The PDK used here is IHP SG13G2 with a modified .lib file: the timing, capacitance and power values were changed, while the .lef, .gds and wire RC files are unchanged. All results below are for the modified .lib, and differ from what the original PDK gives.

<file path="src/rtl/product_accumulator_pkg.sv">
// Shared types and helpers for the product accumulator: FSM states, default widths
// and the overflow-aware adder function used by acc_adder.
package product_accumulator_pkg;

    typedef enum logic {
        ACCUM = 1'b0,
        HOLD  = 1'b1
    } state_t;

    localparam int unsigned PROD_W_DEF = 8;
    localparam int unsigned ACC_W_DEF  = 16;
    localparam int unsigned SAT_W_MAX  = 64;

    typedef struct packed {
        logic [SAT_W_MAX-1:0] sum;
        logic                 ovf;
    } sat_res_t;

    // Operands arrive sign-extended to SAT_W_MAX, so the wide sum is exact; it overflowed
    // w bits exactly when the addend signs match and the w-bit sum sign differs.
    function automatic sat_res_t sat_add(input logic [SAT_W_MAX-1:0] a,
                                         input logic [SAT_W_MAX-1:0] b,
                                         input int unsigned          w);
        sat_res_t r;
        logic signed [SAT_W_MAX-1:0] hi;
        r.sum = a + b;
        hi    = $signed(r.sum) >>> (w - 1);
        r.ovf = (hi != '0) && (hi != '1);
        return r;
    endfunction

endpackage

</file>
<file path="src/rtl/product_accumulator_if.sv">
// Handshake bundle between product source, accumulator and result sink.
interface product_accumulator_if
    import product_accumulator_pkg::*;
#(
    parameter int unsigned PROD_W = PROD_W_DEF,
    parameter int unsigned ACC_W  = ACC_W_DEF
);
    logic              in_valid;
    logic              in_ready;
    logic [PROD_W-1:0] in_product;
    logic              clear;
    logic              out_valid;
    logic              out_ready;
    logic [ACC_W-1:0]  out_sum;
    logic              out_ovf;

    modport master (
        output in_valid, in_product, clear, out_ready,
        input  in_ready, out_valid, out_sum, out_ovf
    );

    modport slave (
        input  in_valid, in_product, clear, out_ready,
        output in_ready, out_valid, out_sum, out_ovf
    );
endinterface

</file>
<file path="src/rtl/product_accumulator_acc_adder.sv">
// Combinational accumulate step: sign-extend the product, add, flag overflow.
// Defining PRODUCT_ACCUMULATOR_SATURATE_EN clamps overflowed sums to the signed limits.
module acc_adder
    import product_accumulator_pkg::*;
#(
    parameter int unsigned PROD_W = PROD_W_DEF,
    parameter int unsigned ACC_W  = ACC_W_DEF
) (
    input  logic [ACC_W-1:0]  acc,
    input  logic [PROD_W-1:0] product,
    output logic [ACC_W-1:0]  sum,
    output logic              ovf
);
    logic [SAT_W_MAX-1:0] a_ext;
    logic [SAT_W_MAX-1:0] p_ext;
    sat_res_t             r;
    logic                 unused_hi;

    assign a_ext     = {{(SAT_W_MAX-ACC_W){acc[ACC_W-1]}}, acc};
    assign p_ext     = {{(SAT_W_MAX-PROD_W){product[PROD_W-1]}}, product};
    assign r         = sat_add(a_ext, p_ext, ACC_W);
    assign ovf       = r.ovf;
    assign unused_hi = ^r.sum[SAT_W_MAX-1:ACC_W];

`ifdef PRODUCT_ACCUMULATOR_SATURATE_EN
    // The exact wide sum's sign picks the clamp direction.
    always_comb begin
        sum = r.sum[ACC_W-1:0];
        if (r.ovf) begin
            sum = r.sum[SAT_W_MAX-1] ? {1'b1, {(ACC_W-1){1'b0}}} : {1'b0, {(ACC_W-1){1'b1}}};
        end
    end
`else
    assign sum = r.sum[ACC_W-1:0];
`endif
endmodule

</file>
<file path="src/rtl/product_accumulator.sv">
// Sums frames of FRAME_LEN signed products and offers each frame sum on a registered
// valid/ready output; saturation is selected by PRODUCT_ACCUMULATOR_SATURATE_EN.
module product_accumulator
    import product_accumulator_pkg::*;
#(
    parameter int unsigned PROD_W    = PROD_W_DEF,
    parameter int unsigned ACC_W     = ACC_W_DEF,
    parameter int unsigned FRAME_LEN = 4
) (
    input  logic                 clk,
    input  logic                 rst,
    product_accumulator_if.slave bus
);
    localparam int unsigned CNT_W = (FRAME_LEN > 1) ? $clog2(FRAME_LEN) : 1;

    state_t           state;
    logic [ACC_W-1:0] acc;
    logic [ACC_W-1:0] sum;
    logic [CNT_W-1:0] cnt;
    logic             ovf_this;
    logic             ovf_sticky;
    logic             in_xfer;
    logic             out_xfer;
    logic             last;

    assign bus.in_ready = (state == HOLD) ? bus.out_ready : !bus.clear;
    assign in_xfer      = bus.in_valid && bus.in_ready;
    assign out_xfer     = bus.out_valid && bus.out_ready;
    assign last         = (cnt == CNT_W'(FRAME_LEN - 1));

    acc_adder #(
        .PROD_W (PROD_W),
        .ACC_W  (ACC_W)
    ) u_add (
        .acc     (acc),
        .product (bus.in_product),
        .sum     (sum),
        .ovf     (ovf_this)
    );

    always_ff @(posedge clk) begin
        if (rst) begin
            state         <= ACCUM;
            acc           <= '0;
            cnt           <= '0;
            ovf_sticky    <= 1'b0;
            bus.out_valid <= 1'b0;
            bus.out_sum   <= '0;
            bus.out_ovf   <= 1'b0;
        end else if (state == ACCUM && bus.clear) begin
            acc        <= '0;
            cnt        <= '0;
            ovf_sticky <= 1'b0;
        end else begin
            // acc/ovf_sticky are already zero in HOLD, so a product accepted there starts a
            // fresh frame; a completion assigned later overrides the drain (FRAME_LEN==1).
            if (out_xfer) begin
                bus.out_valid <= 1'b0;
                state         <= ACCUM;
            end
            if (in_xfer) begin
                if (last) begin
                    bus.out_sum   <= sum;
                    bus.out_ovf   <= ovf_sticky | ovf_this;
                    bus.out_valid <= 1'b1;
                    acc           <= '0;
                    cnt           <= '0;
                    ovf_sticky    <= 1'b0;
                    state         <= HOLD;
                end else begin
                    acc        <= sum;
                    cnt        <= cnt + 1'b1;
                    ovf_sticky <= ovf_sticky | ovf_this;
                end
            end
        end
    end
endmodule

</file>
<file path="src/flat_wrapper.sv">
// flat-port wrapper written by rule: the top's interface ports become plain ports
module product_accumulator_flat import product_accumulator_pkg::*;
#(
    parameter int unsigned PROD_W    = PROD_W_DEF,
    parameter int unsigned ACC_W     = ACC_W_DEF,
    parameter int unsigned FRAME_LEN = 4
)
  (clk, rst, bus_in_valid, bus_in_product, bus_clear, bus_out_ready, bus_in_ready, bus_out_valid, bus_out_sum, bus_out_ovf);
  product_accumulator_if #(.PROD_W(PROD_W), .ACC_W(ACC_W)) bus_i ();
  input  logic clk;
  input  logic rst;
  input wire logic [$bits(bus_i.in_valid)-1:0] bus_in_valid;
  input wire logic [$bits(bus_i.in_product)-1:0] bus_in_product;
  input wire logic [$bits(bus_i.clear)-1:0] bus_clear;
  input wire logic [$bits(bus_i.out_ready)-1:0] bus_out_ready;
  output wire logic [$bits(bus_i.in_ready)-1:0] bus_in_ready;
  output wire logic [$bits(bus_i.out_valid)-1:0] bus_out_valid;
  output wire logic [$bits(bus_i.out_sum)-1:0] bus_out_sum;
  output wire logic [$bits(bus_i.out_ovf)-1:0] bus_out_ovf;
  assign bus_i.in_valid = bus_in_valid;
  assign bus_i.in_product = bus_in_product;
  assign bus_i.clear = bus_clear;
  assign bus_i.out_ready = bus_out_ready;
  assign bus_in_ready = bus_i.in_ready;
  assign bus_out_valid = bus_i.out_valid;
  assign bus_out_sum = bus_i.out_sum;
  assign bus_out_ovf = bus_i.out_ovf;
  product_accumulator #(.PROD_W(PROD_W), .ACC_W(ACC_W), .FRAME_LEN(FRAME_LEN)) u_core (.clk(clk), .rst(rst), .bus(bus_i));
endmodule
</file>
<file path="config.mk">
export PLATFORM = ihp-sg13g2
export DESIGN_NAME = product_accumulator_flat
export DESIGN_NICKNAME = d
export VERILOG_FILES = /design/src/rtl/product_accumulator_pkg.sv /design/src/rtl/product_accumulator_if.sv /design/src/rtl/product_accumulator_acc_adder.sv /design/src/rtl/product_accumulator.sv /design/src/flat_wrapper.sv
export SDC_FILE = /design/constraint.sdc
export NUM_CORES = 1
export LEC_CHECK = 0
export BUFFER_PORTS_ARGS = -buffer_cell sg13g2_buf_4
export CORE_MARGIN = 25
export CORE_UTILIZATION = 46
export DETAILED_ROUTE_END_ITERATION = 8
export LIB_FILES = /design/modified/sg13g2_stdcell_typ_1p20V_25C.lib
export PLACE_DENSITY = 0.66
export SYNTH_ARGS = -nofsm -noshare
export SYNTH_HDL_FRONTEND = slang
export SYNTH_SLANG_ARGS = --single-unit
</file>
<file path="constraint.sdc">
create_clock -name clk -period 3.9 [get_ports clk]
set_input_delay 0 -clock clk [delete_from_list [all_inputs] [get_ports clk]]
set_output_delay 0 -clock clk [all_outputs]
set_load 0.01 [all_outputs]
</file>
<file path="ihp-sg13g2_excerpts/config.mk">
# Some lines of ihp-sg13g2/config.mk
# A value set with ?= is a default, which the design's own settings replace.
export DONT_USE_CELLS += \
sg13g2_lgcp_1 \
sg13g2_sighold \
sg13g2_slgcp_1 \
sg13g2_dfrbp_2
export IO_PLACER_V ?= Metal2
export IO_PLACER_H ?= Metal3
export MIN_ROUTING_LAYER    ?= Metal2
export MAX_ROUTING_LAYER    ?= Metal5
</file>
<file path="ihp-sg13g2_excerpts/tech.lef">
# Some lines of ihp-sg13g2/lef/sg13g2_tech.lef
LAYER Metal2
  TYPE ROUTING ;
  DIRECTION VERTICAL ;
  PITCH 0.48 ;
  WIDTH 0.20 ;
END Metal2
LAYER Metal3
  TYPE ROUTING ;
  DIRECTION HORIZONTAL ;
  PITCH 0.42 ;
  WIDTH 0.20 ;
END Metal3
LAYER Metal4
  TYPE ROUTING ;
  DIRECTION VERTICAL ;
  PITCH 0.48 ;
  WIDTH 0.20 ;
END Metal4
LAYER Metal5
  TYPE ROUTING ;
  DIRECTION HORIZONTAL ;
  PITCH 0.42 ;
  WIDTH 0.20 ;
END Metal5
# Some lines of ihp-sg13g2/lef/sg13g2_stdcell.lef
SITE CoreSite
  CLASS CORE ;
  SIZE 0.48 BY 3.78 ;
END CoreSite
</file>
<file path="ihp-sg13g2_excerpts/setRC.tcl">
# Some lines of ihp-sg13g2/setRC.tcl
# kohm/um and pF/um, for estimates until the routed wires are extracted.
set_layer_rc -layer Metal2 -resistance 2.53519E-03 -capacitance 1.69121E-04
set_layer_rc -layer Metal3 -resistance 1.54329E-03 -capacitance 1.82832E-04
set_layer_rc -layer Metal4 -resistance 6.31424E-04 -capacitance 1.66454E-04
set_layer_rc -layer Metal5 -resistance 6.84051E-04 -capacitance 8.57431E-05
set_wire_rc -signal -resistance 2.07259E-03 -capacitance 1.73072E-04
set_wire_rc -clock -resistance 2.48603E-03 -capacitance 1.44812E-04
</file>
<file path="ihp-sg13g2_excerpts/modified/cells.lib">
/* Modified .lib (not the original IHP SG13G2 values) */
/* Excerpt of the modified library that the flow read. Cells: for some kinds of gate, the type with
   the most total area after synthesis. It also covers part of the worst setup path after layout.
   Some of that path's arcs have their delay table, with only the index points near the path's slews
   and loads. Further tables are examples, with their first few index points only. Other cells,
   attributes and tables are omitted. */
/* /design/modified/sg13g2_stdcell_typ_1p20V_25C.lib (modified) */
library (sg13g2_stdcell_typ_1p20V_25C) {
  delay_model : table_lookup;
  capacitive_load_unit (1,pf);
  leakage_power_unit : "1pW";
  time_unit : "1ns";
  voltage_unit : "1V";
  nom_voltage : 1.2;
  power_lut_template (POWER_7x7ds1) {
    variable_1 : input_transition_time;
    variable_2 : total_output_net_capacitance;
  }
  lu_table_template (TIMING_DELAY_7x7ds1) {
    variable_1 : input_net_transition;
    variable_2 : total_output_net_capacitance;
  }
  power_lut_template (passive_POWER_7x1ds1) {
    variable_1 : input_transition_time;
  }
  cell (sg13g2_a21o_1) {
    area : 12.7008;
    cell_leakage_power : 156.713;
    pin (X) {
      direction : "output";
      function : "((A1*A2)+B1)";
      timing () {
        related_pin : "A1";
        timing_sense : positive_unate;
        timing_type : combinational;
        cell_rise (TIMING_DELAY_7x7ds1) {
          index_1 ("0.0186, 0.0966");
          index_2 ("0.001, 0.0234, 0.039");
          values ( \
            "0.0888456, 0.166606, 0.21502", \
            "0.128307, 0.206205, 0.254596" \
          );
        }
      }
    }
    pin (A1) {
      direction : "input";
      capacitance : 0.002473;
      rise_capacitance : 0.00246608;
      fall_capacitance : 0.00247992;
    }
    pin (A2) {
      direction : "input";
      capacitance : 0.00255468;
      rise_capacitance : 0.00259476;
      fall_capacitance : 0.00251458;
    }
    pin (B1) {
      direction : "input";
      capacitance : 0.00239478;
      rise_capacitance : 0.00245332;
      fall_capacitance : 0.00233625;
    }
  }
  cell (sg13g2_and2_1) {
    area : 9.072;
    pin (X) {
      direction : "output";
      function : "(A*B)";
      timing () {
        related_pin : "A";
        timing_sense : positive_unate;
        timing_type : combinational;
        cell_rise (TIMING_DELAY_7x7ds1) {
          index_1 ("0.174, 0.3294");
          index_2 ("0.001, 0.0234");
          values ( \
            "0.204535, 0.325233", \
            "0.255587, 0.381274" \
          );
        }
      }
    }
    pin (A) {
      direction : "input";
      capacitance : 0.00233916;
      rise_capacitance : 0.00234082;
      fall_capacitance : 0.00233748;
    }
    pin (B) {
      direction : "input";
      capacitance : 0.00233323;
      rise_capacitance : 0.00238234;
      fall_capacitance : 0.00228412;
    }
  }
  cell (sg13g2_and3_1) {
    area : 12.7008;
    cell_leakage_power : 95.3303;
    pin (X) {
      direction : "output";
      function : "(A*B*C)";
    }
    pin (A) {
      direction : "input";
      capacitance : 0.00233286;
      rise_capacitance : 0.00232631;
      fall_capacitance : 0.0023394;
    }
    pin (B) {
      direction : "input";
      capacitance : 0.00231326;
      rise_capacitance : 0.00235201;
      fall_capacitance : 0.00227451;
    }
    pin (C) {
      direction : "input";
      capacitance : 0.00232068;
      rise_capacitance : 0.00237048;
      fall_capacitance : 0.00227088;
    }
  }
  cell (sg13g2_buf_1) {
    area : 7.2576;
    cell_leakage_power : 56.2617;
    pin (X) {
      direction : "output";
      function : "A";
      timing () {
        related_pin : "A";
        timing_sense : positive_unate;
        timing_type : combinational;
        cell_rise (TIMING_DELAY_7x7ds1) {
          index_1 ("0.174, 0.3294, 0.6408, 1.263");
          index_2 ("0.001, 0.0234, 0.039, 0.0648");
          values ( \
            "0.207576, 0.341558, 0.428686, 0.572558", \
            "0.265816, 0.405408, 0.492372, 0.635594", \
            "0.344112, 0.498016, 0.584234, 0.727274", \
            "0.449522, 0.630344, 0.716406, 0.858304" \
          );
        }
      }
    }
    pin (A) {
      direction : "input";
      capacitance : 0.00258026;
      rise_capacitance : 0.00261371;
      fall_capacitance : 0.00254682;
    }
  }
  cell (sg13g2_dfrbpq_1) {
    area : 48.9888;
    cell_leakage_power : 510.516;
    pin (Q) {
      direction : "output";
      function : "IQ";
      timing () {
        related_pin : "CLK";
        timing_sense : non_unate;
        timing_type : rising_edge;
        cell_rise (TIMING_DELAY_7x7ds1) {
          index_1 ("0.0186, 0.0966, 0.174");
          index_2 ("0.001, 0.0234");
          values ( \
            "0.229779, 0.325687", \
            "0.285008, 0.381762", \
            "0.322741, 0.419318" \
          );
        }
      }
    }
    pin (CLK) {
      direction : "input";
      capacitance : 0.00279738;
      rise_capacitance : 0.00299904;
      fall_capacitance : 0.0025621;
      internal_power () {
        rise_power (passive_POWER_7x1ds1) {
          index_1 ("0.0186, 0.0966");
          values ( \
            "0.0152446, 0.0147115" \
          );
        }
      }
    }
    pin (D) {
      direction : "input";
      capacitance : 0.00143382;
      rise_capacitance : 0.00142363;
      fall_capacitance : 0.00144402;
    }
    pin (RESET_B) {
      direction : "input";
      capacitance : 0.00513753;
      rise_capacitance : 0.00514756;
      fall_capacitance : 0.00512916;
    }
    ff (IQ,IQN) {
      clear : "RESET_B'";
      clocked_on : "CLK";
      next_state : "D";
    }
  }
  cell (sg13g2_inv_1) {
    area : 5.4432;
    cell_leakage_power : 49.7725;
    pin (Y) {
      direction : "output";
      function : "!(A)";
      timing () {
        related_pin : "A";
        timing_sense : negative_unate;
        timing_type : combinational;
        cell_rise (TIMING_DELAY_7x7ds1) {
          index_1 ("0.0186, 0.0966");
          index_2 ("0.001, 0.0234");
          values ( \
            "0.0326979, 0.134986", \
            "0.0633351, 0.202533" \
          );
        }
      }
    }
    pin (A) {
      direction : "input";
      capacitance : 0.00352696;
      rise_capacitance : 0.00359062;
      fall_capacitance : 0.00346332;
    }
  }
  cell (sg13g2_mux2_1) {
    area : 18.144;
    cell_leakage_power : 258.656;
    pin (X) {
      direction : "output";
      function : "(!S*A0)+(S*A1)";
      timing () {
        related_pin : "A0";
        timing_sense : positive_unate;
        timing_type : combinational;
        cell_rise (TIMING_DELAY_7x7ds1) {
          index_1 ("0.0186, 0.0966");
          index_2 ("0.001, 0.0234, 0.039");
          values ( \
            "0.13764, 0.260673, 0.338008", \
            "0.199511, 0.323124, 0.400627" \
          );
        }
      }
    }
    pin (A0) {
      direction : "input";
      capacitance : 0.00300299;
      rise_capacitance : 0.00304885;
      fall_capacitance : 0.00295713;
    }
    pin (A1) {
      direction : "input";
      capacitance : 0.00311538;
      rise_capacitance : 0.00316105;
      fall_capacitance : 0.00306971;
    }
    pin (S) {
      direction : "input";
      capacitance : 0.00545433;
      rise_capacitance : 0.00550432;
      fall_capacitance : 0.00540435;
    }
  }
  cell (sg13g2_nand2_1) {
    area : 7.2576;
    cell_leakage_power : 85.3079;
    pin (Y) {
      direction : "output";
      function : "!(A*B)";
      internal_power () {
        related_pin : "B";
        rise_power (POWER_7x7ds1) {
          index_1 ("0.0186, 0.0966, 0.174");
          index_2 ("0.001, 0.0234, 0.039");
          values ( \
            "0.0028005, 0.00301232, 0.00297688", \
            "0.00258148, 0.00281688, 0.00282434", \
            "0.00274851, 0.00272835, 0.00278162" \
          );
        }
      }
    }
    pin (A) {
      direction : "input";
      capacitance : 0.00363627;
      rise_capacitance : 0.00368883;
      fall_capacitance : 0.00358372;
    }
    pin (B) {
      direction : "input";
      capacitance : 0.00375243;
      rise_capacitance : 0.003901;
      fall_capacitance : 0.00360385;
    }
  }
  cell (sg13g2_nand2b_1) {
    area : 9.072;
    pin (Y) {
      direction : "output";
      function : "!(!A_N*B)";
      timing () {
        related_pin : "A_N";
        timing_sense : positive_unate;
        timing_type : combinational;
        cell_rise (TIMING_DELAY_7x7ds1) {
          index_1 ("0.0966, 0.174");
          index_2 ("0.001, 0.0234");
          values ( \
            "0.139269, 0.246921", \
            "0.173554, 0.28219" \
          );
        }
      }
    }
    pin (A_N) {
      direction : "input";
      capacitance : 0.00282515;
      rise_capacitance : 0.00286285;
      fall_capacitance : 0.00278745;
    }
    pin (B) {
      direction : "input";
      capacitance : 0.00381197;
      rise_capacitance : 0.00396107;
      fall_capacitance : 0.00366287;
    }
  }
  cell (sg13g2_nor2_1) {
    area : 7.2576;
    cell_leakage_power : 69.6557;
    pin (Y) {
      direction : "output";
      function : "!(A+B)";
    }
    pin (A) {
      direction : "input";
      capacitance : 0.00392248;
      rise_capacitance : 0.00388571;
      fall_capacitance : 0.00395924;
    }
    pin (B) {
      direction : "input";
      capacitance : 0.00376559;
      rise_capacitance : 0.00386067;
      fall_capacitance : 0.00367049;
    }
  }
  cell (sg13g2_nor2b_1) {
    area : 9.072;
    pin (Y) {
      direction : "output";
      function : "!(A+!B_N)";
      timing () {
        related_pin : "B_N";
        timing_sense : positive_unate;
        timing_type : combinational;
        cell_rise (TIMING_DELAY_7x7ds1) {
          index_1 ("0.174, 0.3294, 0.6408");
          index_2 ("0.001, 0.0234, 0.039, 0.0648");
          values ( \
            "0.167625, 0.341518, 0.460368, 0.656555", \
            "0.208111, 0.383055, 0.502182, 0.698411", \
            "0.263575, 0.442637, 0.56128, 0.757808" \
          );
        }
      }
    }
    pin (A) {
      direction : "input";
      capacitance : 0.00377129;
      rise_capacitance : 0.00386662;
      fall_capacitance : 0.00367596;
    }
    pin (B_N) {
      direction : "input";
      capacitance : 0.00292305;
      rise_capacitance : 0.00296201;
      fall_capacitance : 0.0028841;
    }
  }
  cell (sg13g2_o21ai_1) {
    area : 9.072;
    cell_leakage_power : 103.845;
    pin (Y) {
      direction : "output";
      function : "!((A1+A2)*B1)";
      timing () {
        related_pin : "A1";
        timing_sense : negative_unate;
        timing_type : combinational;
        cell_rise (TIMING_DELAY_7x7ds1) {
          index_1 ("0.0186, 0.0966, 0.174");
          index_2 ("0.001, 0.0234");
          values ( \
            "0.0989254, 0.330968", \
            "0.141115, 0.378927", \
            "0.168548, 0.419972" \
          );
        }
      }
      internal_power () {
        related_pin : "B1";
        rise_power (POWER_7x7ds1) {
          index_1 ("0.0186, 0.0966");
          index_2 ("0.001, 0.0234, 0.039");
          values ( \
            "0.00144996, 0.00188966, 0.00188313", \
            "0.00131865, 0.00168758, 0.00172094" \
          );
        }
      }
    }
    pin (A1) {
      direction : "input";
      capacitance : 0.00313554;
      rise_capacitance : 0.00322169;
      fall_capacitance : 0.0030494;
    }
    pin (A2) {
      direction : "input";
      capacitance : 0.00310676;
      rise_capacitance : 0.00328061;
      fall_capacitance : 0.0029329;
    }
    pin (B1) {
      direction : "input";
      capacitance : 0.00298496;
      rise_capacitance : 0.00306865;
      fall_capacitance : 0.00290127;
    }
  }
  cell (sg13g2_or2_1) {
    area : 9.072;
    cell_leakage_power : 75.8307;
    pin (X) {
      direction : "output";
      function : "(A+B)";
      timing () {
        related_pin : "A";
        timing_sense : positive_unate;
        timing_type : combinational;
        cell_rise (TIMING_DELAY_7x7ds1) {
          index_1 ("0.0186, 0.0966");
          index_2 ("0.001, 0.0234, 0.039");
          values ( \
            "0.062567, 0.135799, 0.184009", \
            "0.103819, 0.177631, 0.225901" \
          );
        }
      }
    }
    pin (A) {
      direction : "input";
      capacitance : 0.00281437;
      rise_capacitance : 0.0028036;
      fall_capacitance : 0.00282514;
    }
    pin (B) {
      direction : "input";
      capacitance : 0.00261872;
      rise_capacitance : 0.00267781;
      fall_capacitance : 0.00255961;
    }
  }
  cell (sg13g2_tiehi) {
    area : 7.2576;
    cell_leakage_power : 51.6788;
    pin (L_HI) {
      direction : "output";
      function : "1";
    }
  }
  cell (sg13g2_xnor2_1) {
    area : 14.5152;
    cell_leakage_power : 196.715;
    pin (Y) {
      direction : "output";
      function : "!(A^B)";
      timing () {
        related_pin : "A";
        timing_sense : non_unate;
        timing_type : combinational;
        cell_rise (TIMING_DELAY_7x7ds1) {
          index_1 ("0.0186, 0.0966");
          index_2 ("0.001, 0.0234, 0.039");
          values ( \
            "0.0761545, 0.260981, 0.386886", \
            "0.114713, 0.306016, 0.432431" \
          );
        }
      }
    }
    pin (A) {
      direction : "input";
      capacitance : 0.00697102;
      rise_capacitance : 0.00701218;
      fall_capacitance : 0.00692986;
    }
    pin (B) {
      direction : "input";
      capacitance : 0.0063095;
      rise_capacitance : 0.00633592;
      fall_capacitance : 0.00628309;
    }
  }
}
</file>
# results with the modified .lib
---- Word-level counts from Yosys, hierarchy flattened ----
Index checks and enable logic that the tools add are counted.
operators by class
  add/sub/neg operators ................... 2
  equal/unequal tests ..................... 2
  muxes and demuxes ....................... 10
  bitwise gates (word level) .............. 3
  reductions and logical operators ........ 8
operators with widths
  operator                                                        number
  64-bit inequality test (second input constant)                  1
  64-bit nonzero test                                             1
  16-bit by 8-bit adder with 17-bit output                        1
  16-bit 2-to-1 mux                                               1
  1-bit 2-to-1 mux                                                8
  1-bit logical AND                                               4
  3-bit AND reduction                                             1
  2-bit by 1-bit adder with 2-bit output (second input constant)  1
  2-bit == test (second input constant)                           1
  2-bit 2-to-1 mux                                                1
  1-bit NOT                                                       2
  2-bit OR reduction                                              1
  1-bit logical NOT                                               1
  1-bit bitwise OR                                                1
word-level totals
  bits in registers ....................... 38
  input port bits ......................... 13
  output and inout bits ................... 19
  logic and storage cells ................. 32

---- Longest topological paths before layout ----
  depth in word-level cells ............... 5
  gate-level depth with buffers ........... 9
  mapped depth without buffers ............ 7

---- Hierarchy ----
From an unflattened synthesis, not the netlist that was laid out.
second synthesis, totals
  cell total of the unflattened synthesis .. 266
  area, all modules ....................... 4165.9 um2
modules (own cells, without submodules)
  module               instances  cells each  area each (um2)  sequential area each (um2)
  product_accumulator  1          173         3086.3           1861.6
  acc_adder            1          93          1079.6           0.0

---- Worst setup path after synthesis ----
Ideal clock, no wire load.
  kind .................................... reg-to-reg
  start ................................... reg u_core.acc[8]
  end ..................................... reg u_core.acc[13]
  library setup time ...................... 193 ps
  data arrival time ....................... 2317 ps
  data required time ...................... 3707 ps
  path slack .............................. 1390 ps
  stages on the path, launching flop included .. 10
  buffers on the path ..................... 2
  clock period less this slack ............ 2510 ps
  cells stage by stage .................... dfrbpq_1 > buf_8 > o21ai_1 > and3_2 > nand2_2 > o21ai_1 > buf_2 > mux2_2 > and2_1 > mux2_1
between the ends
  word-level cells in the longest chain between the ends .. 2
RTL lines
  what                                      RTL line                       RTL
  start: declaration                        product_accumulator.sv:17      logic [ACC_W-1:0] acc;
  start signal: assignment                  product_accumulator.sv:71      acc <= sum;
  16-bit by 8-bit adder with 17-bit output  product_accumulator_pkg.sv:26  r.sum = a + b;
  16-bit 2-to-1 mux                         product_accumulator.sv:62      if (last) begin
Every way passes these cells.
A chain may end at the register's enable or synchronous reset.

---- Final worst setup path ----
  start ................................... reg u_core.state
  end ..................................... reg u_core.acc[13]
between the ends
  word-level cells in the longest chain between the ends .. 3
  elaborated cells on any way between the ends .. 5
  those cells by class .................... mux: 1; bitwise: 1; reduce/logical: 3
RTL lines
  what                                 RTL line                   RTL
  start: declaration                   product_accumulator.sv:16  state_t state;
  start signal: assignment             product_accumulator.sv:43  state <= ACCUM;
  start signal: assignment             product_accumulator.sv:59  state <= ACCUM;
  start signal: assignment             product_accumulator.sv:69  state <= HOLD;
  1-bit NOT                            product_accumulator.sv:50  end else if (state == ACCUM && bus.clear) begin
  1-bit logical AND                    product_accumulator.sv:50
  2-bit OR reduction (no source line)  -
Parallel ways exist; a longest one is shown, timed or not.

---- Cells and area after synthesis, for the excerpt's cell types ----
instances and area
  cell type         number  area of all instances (um2)
  dfrbpq_1          38      1861.6
  o21ai_1           32      290.3
  nand2_1           37      268.5
  nor2_1            32      232.2
  a21o_1            13      165.1
  mux2_1            9       163.3
  xnor2_1           9       130.6
  and3_1            10      127.0
  buf_1             13      94.3
  and2_1            10      90.7
  or2_1             9       81.6
  inv_1             14      76.2
  nand2b_1          6       54.4
  nor2b_1           4       36.3
  tiehi             1       7.3
  other types (16)  102     1108.2
  all cells         339     4787.8

---- Slew, load and delay along the final worst setup path ----
With extracted wires. A load is pins plus wire; the timer also models wire resistance, so a delay can differ from the table's value at that load.
start of the path
  kind .................................... reg-to-reg
  launch clock arrival .................... 0.5246 ns
arc by arc
  cell type  arc       transitions   input wire delay (ns)  slew at the input (ns)  load capacitance (pF)  cell delay (ns)
  dfrbpq_1   CLK to Q  rise to rise  0.0000                 0.0925                  0.0161                 0.3473
  nand2b_1   A_N to Y  rise to rise  0.0001                 0.1082                  0.0219                 0.2449
  and3_1     C to X    rise to rise  0.0002                 0.1669                  0.0339                 0.4408
  nor2b_1    B_N to Y  rise to rise  0.0005                 0.2531                  0.0273                 0.3922
  nor2b_1    B_N to Y  rise to rise  0.0000                 0.3314                  0.0450                 0.5472
  buf_1      A to X    rise to rise  0.0009                 0.5215                  0.0285                 0.4904
  and2_1     A to X    rise to rise  0.0003                 0.2502                  0.0040                 0.2462
  mux2_1     A0 to X   rise to rise  0.0000                 0.0647                  0.0023                 0.1813
end of the path
  data arrival time ....................... 3.4170 ns
  data required time ...................... 4.2485 ns
  path slack .............................. 0.8315 ns

# results with the modified .lib
==> impl_metrics.yaml <==
sta:
  fanout_violations: 0
  rsz0062_at_grt: "false"
  maxSlewViolCount: 0
  setup_tns_ns: 0
  post-route-period-util: 0.7868
  period_minus_slack_ns: 3.069
  finalClockSkew_ns: 0.01794
  tightest_slew_ns: 0.6069
  fmax_mhz: 325.9
  report.final.hold_viol_count: 0
  fin_hold_ws_ns: 0.05322
  finalSetupViolCount: 0
  slew_headroom: 0.7580
worst_setup_path:
  critPathMaxFanout: 7
  rrSetupSlack_ns: 0.83
  r2r_end: "u_core.acc[13]$_SDFFE_PP0P_"
  path_class: "flop to flop"
  cp_slowest_cell: "nor2b_1"
  crit_chain: "nand2b_1, and3_1, nor2b_1, nor2b_1, buf_1, and2_1, mux2_1"
  required_ns: 4.25
  reg2reg_depth: 7
  cp-end-kind: "flop"
  slowest_delay_ns: 0.55
  cp-start-kind: "flop"
  cp_common_cell: "nor2b_1"
  rr_startpoint: "u_core.state$_SDFFE_PP0N_"
  critPathArrivalTime_ns: 3.42
route:
  drtAntennaViolNets: 0
  drt_iter0_drc: 162
  routed_wirelength_um: 9560
  drcViolationCount: 0
  vias_per_cell: 5.914
  post_drt_wl_per_cell_um: 22.71
  vias: 2490
  wl_metal3_um: 4350
  metal4WireLength_um: 153
  drt-pass1-iter-count: 5
  wl_metal2_um: 5057
power:
  leakage_nw: 252.5
  pwr_density_cell_nw_per_um2: 182.9
  ir_drop_mv: 2.393
cts:
  cts_num_sinks: 38
  cts_resized: 0
  cts_root_buf: "buf_4"
  cts_max_path_buffers: 2
  clk_latency_ns: 0.54
  htreeDepth: 3
  cts_buffers: 9
  cts_setup_buffers: 0
  path_clk_slew_ns: 0.09
  hold_buffers: 5
  cts_tree: "built"
yosys:
  ys_seq_area_frac: 0.3888
  yosysMostFrequentCell: "dfrbpq_1"
  synthTopCellsByArea: "dfrbpq_1 (39%), o21ai_1 (6.1%), nand2_1 (5.6%)"
  yosys.area.top_type: "dfrbpq_1"
  syn_avg_cell_area_um2: 14.12
  synth_warnings: 1
  netlist_area_um2: 4788
  ys_ff_latch: 38
  ys.flop_type: "dfrbpq_1"
  synth.distinct_cells: 31
  netlist_top_cells_count: "dfrbpq_1 (38), nand2_1 (37), nor2_1 (32), o21ai_1 (32), nor3_1 (20)"
  synth_top_area_share: 0.3888
  synthCells: 339
global_routing:
  antenna_found_initial: 0
  first_global_vias: 2553
  grt_pass1_wl_um: 15660
  grt_max_degree: 9
  grt.total_usage: 0.05812
  grt_overflow: 0
layout:
  fillers: 566
  syn_to_final_growth_pct: 18.95
  fin_cells: 421
  final_nets: 434
  drive_above_1_share: 0.1116
  num_antenna_cells: 0
  design_area_um2: 5695
  fin_util: 0.5722
status:
  outcome: "complete, no violations"
hold_path:
  min_to: "u_core.acc[7]$_SDFFE_PP0P_"
  hp-class: "input pin to flop"
  hold_start: "bus_in_product[7]"
  worstHoldPathCells: 4
die:
  fp.dieW_um: 152.0
  start_util: 0.4810
  num_rows: 26
  coreArea_um2: 9954
  dieArea_um2: 23110
  taps: 0
  die_h_um: 152.0
  ios: 32
placement:
  hpwl_um: 7499
  dp_cells: 405
  portBuffers: 31
  dpl_cell_area_um2: 5465
  place.gp.congestion: 0.4630
flow_run:
  drv_cap: 0
==> worst max-delay path: cells and delay by family (launching register included) <==
kind                   cells  cell delay, ns
and+or+nand+nor            5            1.87
buffers and inverters      1            0.49
DFF                        1            0.35
muxes                      1            0.18
==> state kept, by name, summed over array words and instances (netlist names) <==
register,count
u_core.acc,16
u_core.bus.out_sum,16
u_core.cnt,2
u_core.bus.out_ovf,1
u_core.bus.out_valid,1
u_core.ovf_sticky,1
u_core.state,1
==> how the worst max path moves through the flow <==
stage                                     from                     endpoint  slack, ns  cells past startpoint
floorplan           u_core.acc[8]$_SDFFE_PP0P_  u_core.acc[13]$_SDFFE_PP0P_       1.39                      9
global placement     u_core.state$_SDFFE_PP0N_  u_core.acc[13]$_SDFFE_PP0P_       1.02                      7
detailed placement   u_core.state$_SDFFE_PP0N_  u_core.acc[13]$_SDFFE_PP0P_       0.93                      7
CTS                  u_core.state$_SDFFE_PP0N_  u_core.acc[13]$_SDFFE_PP0P_       0.88                      7
global route         u_core.state$_SDFFE_PP0N_  u_core.acc[13]$_SDFFE_PP0P_       0.51                      7
finish               u_core.state$_SDFFE_PP0N_  u_core.acc[13]$_SDFFE_PP0P_       0.83                      7
==> report_power, final <==
part	switching, mW	internal, mW
Clock	0.0965	0.0835
Combinational	0.0714	0.0499
Sequential	0.00814	0.732
==> routing by layer <==
layer,vias up,share of wire,global-route usage
Metal1,1338,-,-
Metal2,1110,0.53,0.1461
Metal3,42,0.46,0.09232
Metal4,0,0.016,0
Metal5,-,0,0
==> kinds of logic after synthesis <==
family | count (synthesis) | share of synthesized area
buffers and inverters | 34 | 0.05192
XOR/XNOR | 14 | 0.04244
AND/OR/NAND/NOR | 167 | 0.3164
multiplexers | 12 | 0.04661
flip-flops | 38 | 0.3888
other | 1 | 0.001516
AO/OA/AOI/OAI | 73 | 0.1523
==> area by class of cell <==
type	instances	area, um2	area share
Sequential cell	38	1862	0.3269
Multi-Input combinational cell	266	2671	0.4689
Clock buffer	11	148.8	0.02612
Tie cell	38	275.8	0.04842
Timing Repair Buffer	54	662.3	0.1163
Inverter	14	76.20	0.01338
==> per-stage QoR <==
step | power (mW) | setup WS [ns]
4_1_cts | 1.047 | 0.8754
3_3_place_gp | 0.8749 | 1.019
3_5_place_dp | 0.8763 | 0.9306
5_1_grt | 1.078 | 0.5102
2_1_floorplan | 0.8474 | 1.390
6_report | 1.042 | 0.8315
==> cells in the final DEF, fill, tap and decap left out <==
master and instances:
tiehi 38, xor2_1 5, and3_2 1, buf_1 18, dfrbpq_1 38, a21o_1 13, mux2_1 9, buf_2 2
mux2_2 3, nand4_1 6, dlygate4sd3_1 5, nor2b_1 4, a22oi_1 11, nand3b_1 4, nand3_1 7, o21ai_1 32
xnor2_1 9, or3_1 2, a21oi_1 17, nand2b_1 6, nand2_1 37, nor3_1 20, and2_1 10, or2_1 9
or4_1 3, nor4_1 13, buf_4 40, nand2_2 1, and4_1 2, inv_1 14, nor2_1 32, and3_1 10
Power figures use the tool's default switching activity.
